--- config.mk ---
export PLATFORM = asap7
export DESIGN_NAME = sand_update_ctrl
export DESIGN_NICKNAME = d
export VERILOG_FILES = /design/src/rtl/sand_pkg.sv /design/src/rtl/sand_scan_counter.sv /design/src/rtl/sand_update_ctrl.sv
export SDC_FILE = /design/constraint.sdc
export NUM_CORES = 1
export LEC_CHECK = 0
export ABC_AREA = 1
export BUFFER_PORTS_ARGS = -buffer_cell BUFx4_ASAP7_75t_R
export CELL_PAD_IN_SITES_DETAIL_PLACEMENT = 1
export CELL_PAD_IN_SITES_GLOBAL_PLACEMENT = 2
export CORE_MARGIN = 2.5
export CORE_UTILIZATION = 38
export CORNER = WC
export CTS_BUF_LIST = BUFx8_ASAP7_75t_R
export CTS_CLUSTER_SIZE = 14
export DETAILED_ROUTE_END_ITERATION = 8
export PLACE_DENSITY = 0.81
export SLEW_MARGIN = 20
export SYNTH_ARGS = -nofsm -noshare
export SYNTH_HDL_FRONTEND = slang
export SYNTH_SLANG_ARGS = --single-unit
--- constraint.sdc ---
# times in ps, capacitances in fF
create_clock -name clk_i -period 459 [get_ports clk_i]
set_input_delay 22.95 -clock clk_i [delete_from_list [all_inputs] [get_ports clk_i]]
set_output_delay 22.95 -clock clk_i [all_outputs]
set_load 5 [all_outputs]
--- src/rtl/sand_pkg.sv ---
// -----------------------------------------------------------------------------
// sand_pkg
// Shared types and constants for the falling-sand frame-update sequencer.
//   sand_ctrl_state_t : states of the update FSM in sand_update_ctrl
//   sand_nbr_sel_t    : which landing candidate is being examined
//   CELL_EMPTY        : cell word value that marks an empty cell
// -----------------------------------------------------------------------------
package sand_pkg;

  typedef enum logic [2:0] {
    IDLE,
    RD_CUR,
    CHK_CUR,
    RD_NBR,
    CHK_NBR,
    WR_DST,
    WR_SRC,
    DONE
  } sand_ctrl_state_t;

  // Landing candidates in the order they are tried. DIAG1/DIAG2 map to
  // left/right depending on the per-frame parity bit.
  typedef enum logic [1:0] {
    BELOW,
    DIAG1,
    DIAG2
  } sand_nbr_sel_t;

  localparam int unsigned CELL_EMPTY = 0;

endpackage : sand_pkg

--- src/rtl/sand_scan_counter.sv ---
// -----------------------------------------------------------------------------
// sand_scan_counter
// Cell position tracker for the bottom-up grid scan. Keeps x, y and the linear
// cell address (y*GRID_W + x) in step so the address never needs a multiply.
//
// Ports
//   clk_i      in   clock
//   rst_i      in   asynchronous active-high reset
//   load_i     in   jump to the first scanned cell (x=0, y=GRID_H-2)
//   adv_i      in   step to the next cell in scan order
//   x_o        out  current column
//   y_o        out  current row
//   cur_addr_o out  linear address of the current cell
//   last_o     out  current cell is the final one (x=GRID_W-1, y=0)
// -----------------------------------------------------------------------------
module sand_scan_counter #(
  parameter int GRID_W     = 64,
  parameter int GRID_H     = 48,
  parameter int ADDR_WIDTH = 12
) (
  input  logic                        clk_i,
  input  logic                        rst_i,
  input  logic                        load_i,
  input  logic                        adv_i,
  output logic [$clog2(GRID_W)-1:0]   x_o,
  output logic [$clog2(GRID_H)-1:0]   y_o,
  output logic [ADDR_WIDTH-1:0]       cur_addr_o,
  output logic                        last_o
);

  localparam int XW = $clog2(GRID_W);
  localparam int YW = $clog2(GRID_H);

  localparam logic [XW-1:0]         X_MAX      = XW'(GRID_W - 1);
  localparam logic [XW-1:0]         X_ONE      = XW'(1);
  localparam logic [YW-1:0]         Y_START    = YW'(GRID_H - 2);
  localparam logic [YW-1:0]         Y_ONE      = YW'(1);
  localparam logic [ADDR_WIDTH-1:0] ADDR_START = ADDR_WIDTH'((GRID_H - 2) * GRID_W);
  localparam logic [ADDR_WIDTH-1:0] ADDR_ONE   = ADDR_WIDTH'(1);
  // Going from the end of row y to the start of row y-1 moves back one
  // full row plus the GRID_W-1 cells already walked in this row.
  localparam logic [ADDR_WIDTH-1:0] ROW_BACK   = ADDR_WIDTH'(2 * GRID_W - 1);

  logic [XW-1:0]         x_q, x_d;
  logic [YW-1:0]         y_q, y_d;
  logic [ADDR_WIDTH-1:0] addr_q, addr_d;

  always_comb begin
    x_d    = x_q;
    y_d    = y_q;
    addr_d = addr_q;
    if (load_i) begin
      x_d    = '0;
      y_d    = Y_START;
      addr_d = ADDR_START;
    end else if (adv_i) begin
      if (x_q == X_MAX) begin
        x_d    = '0;
        y_d    = y_q - Y_ONE;
        addr_d = addr_q - ROW_BACK;
      end else begin
        x_d    = x_q + X_ONE;
        addr_d = addr_q + ADDR_ONE;
      end
    end
  end

  always_ff @(posedge clk_i or posedge rst_i) begin
    if (rst_i) begin
      x_q    <= '0;
      y_q    <= '0;
      addr_q <= '0;
    end else begin
      x_q    <= x_d;
      y_q    <= y_d;
      addr_q <= addr_d;
    end
  end

  assign x_o        = x_q;
  assign y_o        = y_q;
  assign cur_addr_o = addr_q;
  assign last_o     = (x_q == X_MAX) && (y_q == '0);

endmodule : sand_scan_counter

--- src/rtl/sand_update_ctrl.sv ---
// -----------------------------------------------------------------------------
// sand_update_ctrl
// Frame-update sequencer for the falling-sand grid. Each start_i triggers one
// bottom-up scan of the cell RAM; every grain moves one row down if it can,
// straight down first, then diagonally (diagonal preference alternates each
// frame). Because landing cells are always in rows already scanned, a grain
// moves at most one row per frame.
//
// Ports
//   clk_i          in   clock
//   rst_i          in   asynchronous active-high reset
//   start_i        in   frame request, honoured only while idle
//   busy_o         out  scan in progress
//   done_o         out  one-cycle pulse after the scan finishes
//   mem_req_o      out  RAM access request
//   mem_grant_i    in   request accepted this cycle
//   mem_we_o       out  1 = write, 0 = read
//   mem_addr_o     out  cell address y*GRID_W + x
//   mem_wr_data_o  out  write data
//   mem_rd_data_i  in   read data, valid the cycle after a granted read
// -----------------------------------------------------------------------------
module sand_update_ctrl
  import sand_pkg::*;
#(
  parameter int GRID_W     = 64,
  parameter int GRID_H     = 48,
  parameter int ADDR_WIDTH = 12,
  parameter int DATA_WIDTH = 8
) (
  input  logic                  clk_i,
  input  logic                  rst_i,
  input  logic                  start_i,
  output logic                  busy_o,
  output logic                  done_o,
  output logic                  mem_req_o,
  input  logic                  mem_grant_i,
  output logic                  mem_we_o,
  output logic [ADDR_WIDTH-1:0] mem_addr_o,
  output logic [DATA_WIDTH-1:0] mem_wr_data_o,
  input  logic [DATA_WIDTH-1:0] mem_rd_data_i
);

  localparam int XW = $clog2(GRID_W);
  localparam int YW = $clog2(GRID_H);

  localparam logic [XW-1:0]         X_MAX      = XW'(GRID_W - 1);
  localparam logic [YW-1:0]         Y_LAST_ROW = YW'(GRID_H - 1);
  localparam logic [ADDR_WIDTH-1:0] ROW_STEP   = ADDR_WIDTH'(GRID_W);
  localparam logic [ADDR_WIDTH-1:0] ADDR_ONE   = ADDR_WIDTH'(1);
  localparam logic [DATA_WIDTH-1:0] EMPTY      = DATA_WIDTH'(CELL_EMPTY);

  // ---------------------------------------------------------------------------
  // Scan position
  // ---------------------------------------------------------------------------
  logic                  scan_load;
  logic                  scan_adv;
  logic [XW-1:0]         scan_x;
  logic [YW-1:0]         scan_y;
  logic [ADDR_WIDTH-1:0] scan_addr;
  logic                  scan_last;

  sand_scan_counter #(
    .GRID_W     (GRID_W),
    .GRID_H     (GRID_H),
    .ADDR_WIDTH (ADDR_WIDTH)
  ) u_scan (
    .clk_i      (clk_i),
    .rst_i      (rst_i),
    .load_i     (scan_load),
    .adv_i      (scan_adv),
    .x_o        (scan_x),
    .y_o        (scan_y),
    .cur_addr_o (scan_addr),
    .last_o     (scan_last)
  );

  // ---------------------------------------------------------------------------
  // State and registered outputs
  // ---------------------------------------------------------------------------
  sand_ctrl_state_t      state_q, state_d;
  sand_nbr_sel_t         nbr_sel_q, nbr_sel_d;
  logic [ADDR_WIDTH-1:0] nbr_addr_q, nbr_addr_d;
  logic [DATA_WIDTH-1:0] grain_q, grain_d;
  logic                  parity_q, parity_d;
  logic                  busy_q, busy_d;
  logic                  done_q, done_d;
  logic                  req_q, req_d;
  logic                  we_q, we_d;
  logic [DATA_WIDTH-1:0] wdata_q, wdata_d;
  logic                  step;

  // ---------------------------------------------------------------------------
  // Landing candidates for the grain at the current cell
  // ---------------------------------------------------------------------------
  logic [ADDR_WIDTH-1:0] below_addr;
  logic [ADDR_WIDTH-1:0] left_addr;
  logic [ADDR_WIDTH-1:0] right_addr;
  logic                  left_ok;
  logic                  right_ok;
  logic                  diag1_ok;
  logic                  diag2_ok;
  logic [ADDR_WIDTH-1:0] diag1_addr;
  logic [ADDR_WIDTH-1:0] diag2_addr;
  logic                  can_fall;

  assign below_addr = scan_addr + ROW_STEP;
  assign left_addr  = below_addr - ADDR_ONE;
  assign right_addr = below_addr + ADDR_ONE;

  // A diagonal that would leave the grid must be skipped: below-left of x=0
  // is really the last cell of the same row, not a neighbour.
  assign left_ok    = (scan_x != '0);
  assign right_ok   = (scan_x != X_MAX);

  // parity=0 prefers left first, parity=1 prefers right first.
  assign diag1_ok   = parity_q ? right_ok   : left_ok;
  assign diag2_ok   = parity_q ? left_ok    : right_ok;
  assign diag1_addr = parity_q ? right_addr : left_addr;
  assign diag2_addr = parity_q ? left_addr  : right_addr;

  // The bottom row is never loaded into the counter; this keeps a grain from
  // ever addressing below the grid should the scan range be changed.
  assign can_fall   = (scan_y != Y_LAST_ROW);

  always_comb begin
    // NOTE: every variable written here gets a default first, so no path can
    // leave one unassigned and infer a latch.
    state_d    = state_q;
    nbr_sel_d  = nbr_sel_q;
    nbr_addr_d = nbr_addr_q;
    grain_d    = grain_q;
    parity_d   = parity_q;
    scan_load  = 1'b0;
    scan_adv   = 1'b0;
    step       = 1'b0;

    case (state_q)
      IDLE: begin
        if (start_i) begin
          scan_load = 1'b1;
          state_d   = RD_CUR;
        end
      end

      RD_CUR: begin
        if (mem_grant_i) state_d = CHK_CUR;
      end

      CHK_CUR: begin
        if (mem_rd_data_i == EMPTY || !can_fall) begin
          step = 1'b1;
        end else begin
          grain_d    = mem_rd_data_i;
          nbr_sel_d  = BELOW;
          nbr_addr_d = below_addr;
          state_d    = RD_NBR;
        end
      end

      RD_NBR: begin
        if (mem_grant_i) state_d = CHK_NBR;
      end

      CHK_NBR: begin
        if (mem_rd_data_i == EMPTY) begin
          state_d = WR_DST;
        end else begin
          // Occupied: fall through to the next candidate still on the grid.
          case (nbr_sel_q)
            BELOW: begin
              if (diag1_ok) begin
                nbr_sel_d  = DIAG1;
                nbr_addr_d = diag1_addr;
                state_d    = RD_NBR;
              end else if (diag2_ok) begin
                nbr_sel_d  = DIAG2;
                nbr_addr_d = diag2_addr;
                state_d    = RD_NBR;
              end else begin
                step = 1'b1;
              end
            end
            DIAG1: begin
              if (diag2_ok) begin
                nbr_sel_d  = DIAG2;
                nbr_addr_d = diag2_addr;
                state_d    = RD_NBR;
              end else begin
                step = 1'b1;
              end
            end
            default: step = 1'b1;
          endcase
        end
      end

      WR_DST: begin
        if (mem_grant_i) state_d = WR_SRC;
      end

      WR_SRC: begin
        if (mem_grant_i) step = 1'b1;
      end

      DONE: begin
        parity_d = ~parity_q;
        state_d  = IDLE;
      end

      default: state_d = IDLE;
    endcase

    // Move on to the next cell, or finish after the last one.
    if (step) begin
      if (scan_last) begin
        state_d = DONE;
      end else begin
        scan_adv = 1'b1;
        state_d  = RD_CUR;
      end
    end

    // Outputs are decoded from the next state and registered, so they change
    // only on the clock edge and hold steady while a request waits for grant.
    busy_d  = !(state_d inside {IDLE, DONE});
    done_d  = (state_d == DONE);
    req_d   = (state_d inside {RD_CUR, RD_NBR, WR_DST, WR_SRC});
    we_d    = (state_d inside {WR_DST, WR_SRC});
    wdata_d = (state_d == WR_DST) ? grain_d : EMPTY;
  end

  // NOTE: state flops use non-blocking assignments so every flop samples the
  // pre-edge values, independent of statement order.
  always_ff @(posedge clk_i or posedge rst_i) begin
    if (rst_i) begin
      state_q    <= IDLE;
      nbr_sel_q  <= BELOW;
      nbr_addr_q <= '0;
      grain_q    <= '0;
      parity_q   <= 1'b0;
      busy_q     <= 1'b0;
      done_q     <= 1'b0;
      req_q      <= 1'b0;
      we_q       <= 1'b0;
      wdata_q    <= '0;
    end else begin
      state_q    <= state_d;
      nbr_sel_q  <= nbr_sel_d;
      nbr_addr_q <= nbr_addr_d;
      grain_q    <= grain_d;
      parity_q   <= parity_d;
      busy_q     <= busy_d;
      done_q     <= done_d;
      req_q      <= req_d;
      we_q       <= we_d;
      wdata_q    <= wdata_d;
    end
  end

  assign busy_o        = busy_q;
  assign done_o        = done_q;
  assign mem_req_o     = req_q;
  assign mem_we_o      = we_q;
  assign mem_wr_data_o = wdata_q;

  // Both address sources are flops; the select comes straight from the state
  // register, so the address is stable for as long as the state is.
  assign mem_addr_o = (state_q == RD_NBR || state_q == WR_DST) ? nbr_addr_q : scan_addr;

endmodule : sand_update_ctrl

# Word level (Yosys, flattened, before mapping)
# Index checks and enable logic that the tools add are counted.
# W data, S select, Z words.
[word_totals]
out_inout_bits = 24
inputBits = 12
reg_bits = 62
[classes]
bitwise = 1
mux = 52
reduce_logical = 19
add_sub_neg = 7
n_eq_ne = 19
[ops]
columns = ["operator", "n"]
rows = [
  ["$mux W12", 10],
  ["$pmux W12 S2", 2],
  ["$mux W6", 6],
  ["$mux W3", 10],
  ["$add A12 B1 Y12 const B", 2],
  ["$mux W8", 3],
  ["$eq A3 B3 Y1 const B", 7],
  ["$pmux W3 S7", 1],
  ["$add A12 B7 Y12 const B", 1],
  ["$ne A6 B6 Y1 const B", 2],
  ["$sub A12 B1 Y12 const B", 1],
  ["$sub A12 B7 Y12 const B", 1],
  ["$mux W1", 11],
  ["$reduce_bool A2 Y1", 5],
  ["$eq A3 B2 Y1 const B", 3],
  ["$logic_not A8 Y1", 1],
  ["$mux W2", 4],
  ["$pmux W2 S2", 2],
  ["$add A6 B1 Y6 const B", 1],
  ["$eq A3 B1 Y1 const B", 2],
  ["$eq A6 B6 Y1 const B", 1],
  ["$logic_not A3 Y1", 2],
  ["$logic_not A6 Y1", 1],
  ["$pmux W3 S2", 1],
  ["other kinds (15)", 18],
]

# Logic depth before layout (Yosys ltp)
# Gate-level depths: netlist of the first run.
[logic_depth]
ltp_word = 11
depth_mapped = 12
depth_no_buf = 11

# Hierarchy
# Synthesis of the first run repeated with hierarchy kept, for this count alone.
[unflattened]
cells_unflattened = 596
hier_area_um2 = 74.008
[modules_own_cells]
columns = ["mod", "area_per_inst_um2", "instances", "seq_area_each_um2", "cells_per_inst"]
rows = [
  ["sand_update_ctrl", 51.642, 1, 14.405, 423],
  ["sand_scan_counter", 22.366, 1, 9.098, 173],
]

# Worst setup path before layout of the first run
# OpenSTA, ideal clock, no wires.
[synth_timing]
kind = "reg2reg"
start = "register u_scan.x_q[0] (netlist: u_scan.x_o[0])"
end = "register u_scan.x_q[0] (netlist: u_scan.x_o[0])"
stages_incl_launch_ff = 10
setup_slack_ps = -29.8
required_ps = 424.3
arrival_time_ps = 454.1
cell_sequence = "DFFASRHQNx1 -> NAND2x1 -> NOR2x1 -> NAND3x1 -> AOI21x1 -> OAI21x1 -> NAND2x2 -> AOI21x1 -> BUFx6f -> OA21x2"
[synth_between]
elab_chain_len = 9
elab_cells_between_ends = 18
cone_classes = "add/sub (1); eq/ne (2); mux (12); reduce/logical (3)"
[synth_rtl]
columns = ["item", "line", "rtl"]
rows = [
  ["start, declared", "sand_scan_counter.sv:44", "logic [XW-1:0] x_q, x_d;"],
  ["start signal, assigned", "sand_scan_counter.sv:70", "x_q <= '0;"],
  ["start signal, assigned", "sand_scan_counter.sv:74", "x_q <= x_d;"],
  ["$ne A6 B6 Y1 / $reduce_bool A6 Y1 (equally long branches)", "sand_update_ctrl.sv:113, sand_update_ctrl.sv:112", ""],
  ["$mux W1", "sand_update_ctrl.sv:117", "assign diag2_ok = parity_q ? left_ok : right_ok;"],
  ["$mux W1", "sand_update_ctrl.sv:175, sand_update_ctrl.sv:184", ""],
  ["$mux W1", "sand_update_ctrl.sv:171", "if (diag1_ok) begin"],
  ["$pmux W1 S2", "sand_update_ctrl.sv:169", "case (nbr_sel_q)"],
  ["$mux W1", "sand_update_ctrl.sv:165", "if (mem_rd_data_i == EMPTY) begin"],
  ["$pmux W1 S3", "sand_update_ctrl.sv:137", "case (state_q)"],
  ["$mux W1", "sand_update_ctrl.sv:214", "if (step) begin"],
  ["$reduce_bool A2 Y1 (no line)", "n/a", ""],
]
# Parallel ways exist; a longest one is shown, timed or not. The select of a mux whose other input is x is not followed.
# A chain may end at the register's enable or synchronous reset.

# Final worst setup path of the first run
[layout_timing]
start = "register state_q[1]"
end = "output mem_addr_o[10]"
[layout_between]
elab_chain_len = 3
elab_cells_between_ends = 4
cone_classes = "eq/ne (2); mux (1); reduce/logical (1)"
[layout_rtl]
columns = ["item", "line", "rtl"]
rows = [
  ["start, declared", "sand_update_ctrl.sv:80", "sand_ctrl_state_t state_q, state_d;"],
  ["start signal, assigned", "sand_update_ctrl.sv:247", "state_q <= state_d;"],
  ["$eq A3 B2 Y1 / $eq A3 B3 Y1 (equally long branches)", "sand_update_ctrl.sv:268", "assign mem_addr_o = (state_q == RD_NBR || state_q == WR_DST) ? nbr_addr_q : scan_addr;"],
  ["$logic_or A1 B1 Y1 *", "sand_update_ctrl.sv:268", ""],
  ["$mux W12 *", "sand_update_ctrl.sv:268", ""],
  ["end, declared", "sand_update_ctrl.sv:38", "output logic [ADDR_WIDTH-1:0] mem_addr_o,"],
]
# Mark *: on every way between the ends. The rest lies on a longest branch, timed or not.

==> impl_metrics.ini, run 1 <==
[run_status]
status = complete, but fails checks
violations = negative setup slack

[floorplanning]
die_height_microns = 18.88
fp.dieW_microns = 18.88
floorplan.rows = 50
core-area_sq_um = 186.6
ios = 36
dieArea_sq_um = 356.4
start_util_pct = 39.23

[worst_setup_path]
r2r-start = state_q[1]
path_max_fanout = 7
arrival_ps = 473
end_kind = output pin
crit_type = reg2out
startpoint_type = flip-flop
crit_required_ps = 436
critPathLaunch = state_q[1]

[power]
ir_worst_vdd_mv = 2.756
p_leak_nw = 1228
pwr_density_cell_nw_per_um2 = 10150

[placed_design]
dpl_worst_slack_ps = -21.15
place_congestion = 0.5547
port_buffers = 35
dp.cells = 847
hpwl_microns = 1320

[global_routing]
grt_pass1_wl_microns = 2795
grt_pass1_vias = 5447
grt_max_degree = 39
grt.total_usage_pct = 6.031
overflow = 0

[yosys]
synth-seq-cells = 62
synth-main-ff-cell = DFFASRHQNx1
synth_area_per_cell_sq_um = 0.1298
synth_cell_types = 37
synthesis.area_sq_um = 73.21
seq_area_frac_synth_pct = 32.11
yosysWarnings = 1
syn-instance-count = 564
async_flop_share_pct = 100.0

[routing]
dr_total_vias = 5462
wl_m3_microns = 918
via_per_inst = 6.130
drc = 0
firstDrtPassIters = 2
wl_m4_microns = 82
first_iter_violations = 40
antenna_left = 0
drt_wl_total_microns = 1739
wl_per_cell_microns = 1.952
wirelength_m2_microns = 702

[timing]
period_share_pct = 108.0
drv_slew = 0
worst_pin_slew_ps = 189.8
max_freq_mhz = 2017
skew_ps = 5.261
finalSetupViolCount = 49
fin_ws_ps = -36.81
setup_tns_ps = -1107
hold_violations = 0
rsz0062_at_grt = yes
max-slew-margin-rel_pct = 40.70
layout_min_cycle_time_ps = 495.8
holdWs_ps = 3.305

[finish]
diodes = 0
multi_input_area_sq_um = 44.53
area_delta_synth_final_pct = 31.85
nets = 799
final_cells = 891
n_fill_cell = 1336
layout-drive-gt1-share_pct = 41.85
regArea_sq_um = 23.50

[clocking]
cts_sinks = 62
cts_tree = built
clockBufferDepth = 2
htreeDepth = 3
cts_root_buf = BUFx8
clock_latency_ps = 79
clk_pin_slew_ps = 27
cts_buffers = 9

[flow_run]
drv_cap = 0

[min_path]
hold_class = in2async
-- synth_stat cells, types with 2 or more instances --
library cell	number	area (sq um)
AND2x2	19	1.662
DFFASRHQNx1	62	23.50
BUFx6f	6	0.8748
OR2x2	2	0.1750
OAI22x1	3	0.4374
BUFx2	14	1.021
NAND2x2	10	1.458
XNOR2x2	3	0.4811
AO22x1	2	0.2624
AO22x2	5	0.7290
AOI22x1	4	0.5832
NAND3x2	3	0.8748
AND2x4	2	0.2916
NOR3x1	8	1.283
NOR2x2	3	0.4374
INVx1	75	3.281
INVx3	2	0.1458
OR3x1	3	0.2624
BUFx3	4	0.3499
INVx2	7	0.4082
AND3x1	8	0.6998
NOR2x1	77	6.736
AO21x1	31	2.712
XOR2x2	29	4.651
NAND3x1	9	1.443
AOI21x1	41	4.782
OAI21x1	39	4.549
OA21x2	31	3.164
NAND2x1	54	4.724
-- what timing repair did --
| item | CTS | global route |
|---|---|---|
| endpoints found under the setup margin | 54 | 65 |
| setup buffers | 14 | 10 |
| pin swaps | 6 | 15 |
| hold buffers | 0 | 0 |
| gates resized for setup | 45 | 33 |
| gates cloned | 4 | 0 |
| hold endpoints to repair | 0 | 0 |
-- critical path, cell delays in order (launching register included) --
cell and delay, ps:
DFFASRHQNx1 102, BUFx6f 38, INVx3 11, BUFx6f 22, AND3x2 41, AO21x2 41, BUFx6f 43, NOR2x1 18
AO21x1 42, BUFx6f 31
-- metal layers --
metal  vias up  global-route usage (%)  part of all wire, %
M7           -                       0                    0
M2        3087                   13.37                   40
M6           0                       0                    0
M4          36                   1.308                  4.7
M5           0                   1.454                  2.1
M1        2169                       -                    -
M3         170                   12.87                   53
-- where the power goes --
part / switching [mW] / internal [mW]
combinational: 0.371 / 0.305
clock: 0.0596 / 0.0596
sequential: 0.0213 / 0.162
-- flip-flops by register name, indices dropped and copies added (netlist names) --
register / count
u_scan.cur_addr_o: 12
nbr_addr_q: 12
grain_q: 8
busy_o: 1
done_o: 1
state_q: 3
mem_req_o: 1
parity_q: 1
u_scan.y_o: 6
u_scan.x_o: 6
mem_wr_data_o: 8
nbr_sel_q: 2
mem_we_o: 1
-- path summary, 6_finish.rpt --
check,to,slack (ps),depth (start not counted)
worst max register to register,mem_we_o,-28,11
worst max-delay path,mem_addr_o[10],-37,9
worst min register to register,nbr_addr_q[1],98,1
worst min-delay path,grain_q[6],3,2
max in group asynchronous,u_scan.y_o[2],310,3
min in group clk_i,grain_q[4],14,4
-- area by class of cell --
type                    count  share of cell area (%)
clock buffers               9                   1.631
well taps                 100                   3.021
inverters                  85                   4.245
repair buffers            174                   16.87
multi-input cells         392                   46.13
flip-flops and latches     62                   24.35
tie cells                  62                   2.810
clock inverters             7                  0.9366
-- layout by cell type (no fill, tap or decap), types with 2 or more instances in the layout --
cell type	instances
BUFx2	90
INVx1	72
NOR2x1	71
DFFASRHQNx1	62
TIEHIx1	62
NAND2x1	50
AOI21x1	41
OAI21x1	39
OA21x2	31
BUFx6f	31
AO21x1	29
XOR2x2	29
BUFx3	27
BUFx4	23
AND2x2	16
NAND2x2	15
NOR2x2	9
BUFx8	9
NOR3x1	8
NAND3x1	7
INVx2	7
INVx3	5
NAND3x2	5
AND2x4	5
AO22x2	5
AND3x1	4
INVx5	4
AOI22x1	4
AND3x2	3
AO21x2	3
OAI22x1	3
OR3x1	3
XNOR2x2	3
AND3x4	2
OR2x2	2
AO22x1	2
-- through the flow --
stage / power (mW) / utilization [%] / area, sq um
after floorplan: 0.6545 / - / 76.03
after global placement: 0.7949 / 47.87 / 89.33
after detailed placement: 0.8038 / 47.87 / 89.33
after CTS: 0.9624 / 50.52 / 94.27
after global routing: 1.021 / 51.72 / 96.52
final: 0.9794 / 51.72 / 96.52
-- cell families after synthesis --
kind of cell / count (synthesis) / synth area share, %
AO/OA/AOI/OAI: 159 / 24.02
XOR/XNOR: 32 / 7.011
adder cells (fa/ha/maj): 1 / 0.2788
buffers and inverters: 110 / 8.863
flip-flops: 62 / 32.11
other: 1 / 0.05975
AND/OR/NAND/NOR: 199 / 27.66
Note: power is estimated with default switching activity, not from simulation.
==> inputs of run 2 (changes only) <==
CORE_UTILIZATION = 42   (was 38)
PLACE_DENSITY = 0.85   (was 0.81)
clock period = 540 ps   (was 459 ps; I/O delays follow)
==> run 2 against run 1 <==
Effect of this change: the flow now finishes without violations; wire length shrank 8.7%; highest routed layer unchanged; critical path type is now reg2reg; register-to-register slack better by 47 ps; clock power shrank 22%.
==> impl_metrics.ini, run 2 (same netlist as run 1, synthesis figures left out) <==
[clocking]
cts_tree = built
cts_buffers = 9
htreeDepth = 3
cts_root_buf = BUFx8
clock_latency_ps = 76
clockBufferDepth = 2
clk_pin_slew_ps = 22
cts_sinks = 62

[power]
ir_worst_vdd_mv = 2.349
pwr_density_cell_nw_per_um2 = 8465
p_leak_nw = 957.7
finalPower_mw = 0.7232

[timing]
period_share_pct = 96.51
drv_slew = 0
max_freq_mhz = 1919
worst_pin_slew_ps = 143.6
hold_violations = 0
rsz0062_at_grt = yes
layout_min_cycle_time_ps = 521.2
skew_ps = 4.339
finalSetupViolCount = 0
max-slew-margin-rel_pct = 55.12

[floorplanning]
die_height_microns = 18.20
core-area_sq_um = 170.1
start_util_pct = 43.05
fp.dieW_microns = 18.20
floorplan.rows = 48
dieArea_sq_um = 331.3
ios = 36

[global_routing]
overflow = 0
grt_pass1_wl_microns = 2538
grt_pass1_vias = 4943
grt_max_degree = 51
grt.total_usage_pct = 6.031

[worst_setup_path]
crit_required_ps = 590
path_common_cell = NOR2x1
arrival_ps = 571
end_kind = flip-flop
r2r_slack_ps = 19
max_stage_delay_ps = 97
r2r-start = u_scan.y_o[1]
reg2reg_depth = 11
startpoint_type = flip-flop
path_max_fanout = 11
endpoint = u_scan.y_o[1]
crit_type = reg2reg
path_cells = NAND2x1 -> NOR2x1 -> NAND2x1 -> NOR2x1 -> AND3x2 -> INVx2 -> OAI21x1 -> BUFx4f -> AOI21x1 -> NOR2x1 -> NOR2x1
critPathLaunch = u_scan.y_o[1]
r2r_end = u_scan.y_o[1]
critical-path-slowest-cell = DFFASRHQNx1

[routing]
dr_total_vias = 5001
drc = 0
firstDrtPassIters = 2
drt_wl_total_microns = 1587
antenna_left = 0
via_per_inst = 6.371
wl_per_cell_microns = 2.022
first_iter_violations = 73

[placed_design]
port_buffers = 35
hpwl_microns = 1238
post_dp_cell_area_sq_um = 82.23
place_congestion = 0.5547

[finish]
final_common_cell = NOR2x1
nets = 698
diodes = 0
layout-drive-gt1-share_pct = 30.77
area_delta_synth_final_pct = 16.71
utilization_pct = 50.24
design_area_sq_um = 85.44
most-common-layout-cells = 77 x NOR2x1, 73 x INVx1, 62 x DFFASRHQNx1, 62 x TIEHIx1, 54 x NAND2x1
n_fill_cell = 1191

[min_path]
hold_class = in2reg

[flow_run]
drv_cap = 0

[run_status]
status = completed
[run 2: cell types whose count changed in the layout (fill, tap and decap cells not counted), sizes merged]
cell and change:
NAND2 -1, CKINVDC -1, INV -1, BUF -99
[run 2: area by class of cell]
type / count / area [sq um] / share of cell area (%)
Multi-Input combinational cell: 391 / 43.20 / 50.56
Sequential cell: 62 / 23.50 / 27.51
Clock inverter: 5 / 0.3208 / 0.3754
Clock buffer: 10 / 1.750 / 2.048
Tap cell: 96 / 2.799 / 3.276
Timing Repair Buffer: 74 / 7.115 / 8.328
Inverter: 85 / 4.039 / 4.727
Tie cell: 62 / 2.712 / 3.174
[run 2: timing repair]
item	4_1_cts	5_1_grt
pin swaps	1	3
gates resized for setup	4	5
hold endpoints to repair	0	12
setup buffers	0	4
hold buffers	0	2
setup endpoints to repair	18	11
[run 2: report_power, final]
part	switching (mW)	internal, mW
Sequential	0.0225	0.138
Clock	0.0417	0.0513
Combinational	0.282	0.187
Total	0.347	0.376
[run 2: worst max-delay path, delay by kind of cell, from the launching register on]
| kind | cells | cell delay (ps) |
|---|---|---|
| AND/OR/NAND/NOR | 7 | 246 |
| flip-flops | 1 | 97 |
| AO/OA/AOI/OAI | 2 | 82 |
| buffers and inverters | 2 | 66 |
[run 2: metrics by stage]
step                      TNS, ps  std cells  worst slack, ps  hold slack, ps
after detailed placement   -60.21        762           -16.72           95.96
after CTS                       0        777           0.2557           15.73
after global placement          0        762           0.3397           95.62
after global routing       -5.162        785           -5.162           18.15
after floorplan                 0        625            51.15           54.77
final                           0        785            18.83           19.35
[run 2: worst min-delay path by stage]
stage,startpoint,endpoint,slack [ps],cells past startpoint
after floorplan,start_i,u_scan.x_o[4],55,3
after global placement,nbr_addr_q[1],nbr_addr_q[1],96,1
after detailed placement,nbr_addr_q[1],nbr_addr_q[1],96,1
after CTS,start_i,u_scan.x_o[4],16,4
after global routing,start_i,u_scan.x_o[4],18,4
final,start_i,u_scan.x_o[4],19,4
[run 2: layer usage]
| layer | up-vias | wire, microns | global-route usage (%) |
|---|---|---|---|
| M6 | 0 | 0 | 0 |
| M7 | - | 0 | 0 |
| M3 | 161 | 817 | 12.62 |
| M4 | 37 | 82 | 1.207 |
| M1 | 1967 | - | - |
| M2 | 2836 | 641 | 13.40 |
| M5 | 0 | 45 | 1.818 |
==> inputs of run 3 (changes only) <==
PLACE_DENSITY = 0.8   (was 0.85)
==> run 3 against run 2 <==
Effect of this change: worst hold slack worse by 5.1 ps; utilization is 0.086 points lower; largest cell class unchanged; wire length is 2.3% lower; non-clock buffer count stayed put; sequential power hardly changed; first-iteration DRC count is 23% higher; cell area is 0.17% lower; clock skew is 0.11 ps higher; die area stayed put; combinational power hardly changed; fmax is 0.26% higher; flip-flop and latch count stayed put.
==> impl_metrics.ini, run 3 (same netlist as run 1, synthesis figures left out) <==
[run_status]
status = completed

[finish]
nets = 698
final_common_cell = NOR2x1
multi_input_area_sq_um = 43.19
utilization_pct = 50.15
layout-drive-gt1-share_pct = 30.72
n_fill_cell = 1223
area_delta_synth_final_pct = 16.51
final_cells = 786
diodes = 0
regArea_sq_um = 23.50
most-common-layout-cells = 77 x NOR2x1, 73 x INVx1, 62 x DFFASRHQNx1, 62 x TIEHIx1, 54 x NAND2x1

[global_routing]
grt_use_m2_pct = 13.55
grt_busiest_layer = M2
grtUsagem3_pct = 11.91
grt_pass1_vias = 4845
grt_pass1_wl_microns = 2480
grt.total_usage_pct = 5.873
global_route.usage.m4_pct = 1.088
grt_max_degree = 47
overflow = 0

[power]
pwr-share-comb_pct = 64.6
sw_frac_of_total_pct = 48.10
finalPower_mw = 0.7321
internal-power_mw = 0.3790
p_sw_mw = 0.3522
seqPwrFrac_pct = 21.7
p_clk_share_pct = 13.8
pwr_density_cell_nw_per_um2 = 8583
p_leak_nw = 955.7
ir_worst_vdd_mv = 2.547

[worst_setup_path]
crit_buf_inv = 3
critical-path-slowest-cell = DFFASRHQNx1
crit_required_ps = 591
path_max_fanout = 11
end_kind = flip-flop
startpoint_type = flip-flop
arrival_ps = 571
critPathTopFamily = simple AND/OR/NAND/NOR gates
path_cells = INVx1 -> NOR2x1 -> NAND2x1 -> NOR2x1 -> AND3x2 -> INVx2 -> OAI21x1 -> BUFx5 -> AOI21x1 -> NOR2x1 -> NOR2x1
path_common_cell = NOR2x1
crit_type = reg2reg
max_stage_delay_ps = 98

[floorplanning]
floorplan.rows = 48
ios = 36
core-area_sq_um = 170.1
die_height_microns = 18.20
fp.dieW_microns = 18.20
dieArea_sq_um = 331.3
start_util_pct = 43.05

[placed_design]
place_congestion = 0.5635
hpwl_microns = 1222
dp.cells = 764
port_buffers = 35

[routing]
dr_total_vias = 4966
drc = 0
wl_per_cell_microns = 1.972
antenna_left = 0
drt_wl_total_microns = 1550
first_iter_violations = 90
firstDrtPassIters = 4
via_per_inst = 6.318

[clocking]
clockBufferDepth = 2
cts_sinks = 62
clk_pin_slew_ps = 24
cts_root_buf = BUFx8
postCtsHoldBufs = 0
cts_buffers = 9
htreeDepth = 3
clock_latency_ps = 77
cts_tree = built

[timing]
hold_violations = 0
skew_ps = 4.450
holdWs_ps = 14.28
period_share_pct = 96.26
finalSetupViolCount = 0
worst_pin_slew_ps = 210.6
drv_slew = 0
max_freq_mhz = 1924
layout_min_cycle_time_ps = 519.8
max-slew-margin-rel_pct = 34.20

[min_path]
hold_class = in2async

[flow_run]
drv_cap = 0
## run 3: layout make-up
type                       count  area share [%]
multi-input combinational    391           50.63
sequential                    62           27.56
timing repair buffer          74           7.932
inverter                      85           4.718
tap                           96           3.282
tie                           62           3.179
clock buffer                  10           2.051
clock inverter                 6          0.6496
## run 3: per-layer routing
layer / wire length (microns) / vias to the layer above
M7: 0 / -
M6: 0 / 0
M5: 43 / 0
M4: 66 / 38
M3: 771 / 171
M2: 668 / 2789
M1: - / 1968
## run 3: path summary, 6_finish.rpt
kind / from / endpoint / slack (ps) / cells after the start
setup / recovery: u_scan.y_o[2] / u_scan.y_o[1] / 20 / 11
hold / removal: rst_i / nbr_addr_q[5] / 14 / 2
setup reg to reg: u_scan.y_o[2] / u_scan.y_o[1] / 20 / 11
hold reg to reg: nbr_sel_q[0] / nbr_sel_q[0] / 99 / 1
max in group asynchronous: rst_i / nbr_addr_q[10] / 378 / 3
min in group clk_i: start_i / u_scan.x_o[4] / 17 / 4
## run 3: timing repair
item	in CTS	in global routing
setup buffers	0	6
resized for setup	4	4
pin swaps	1	3
setup endpoints to repair	17	14
gates cloned	0	0
## run 3: power by group through the flow
stage,sequential [mW],combinational (mW),clock [mW]
5_1_grt,0.160,0.499,0.106
2_1_floorplan,0.159,0.397,0
4_1_cts,0.159,0.472,0.102
6_report,0.159,0.473,0.101
3_3_place_gp,0.160,0.465,0
3_5_place_dp,0.161,0.468,0
## run 3: through the flow
| stage | area (sq um) | setup slack, ps | setup TNS (ps) |
|---|---|---|---|
| after global routing | 85.29 | -1.063 | -1.063 |
| after detailed placement | 82.38 | -16.16 | -46.42 |
| after CTS | 84.80 | 2.184 | 0 |
| final | 85.29 | 20.21 | 0 |
| after global placement | 82.38 | -0.4421 | -0.4421 |
| after floorplan | 75.87 | 51.15 | 0 |
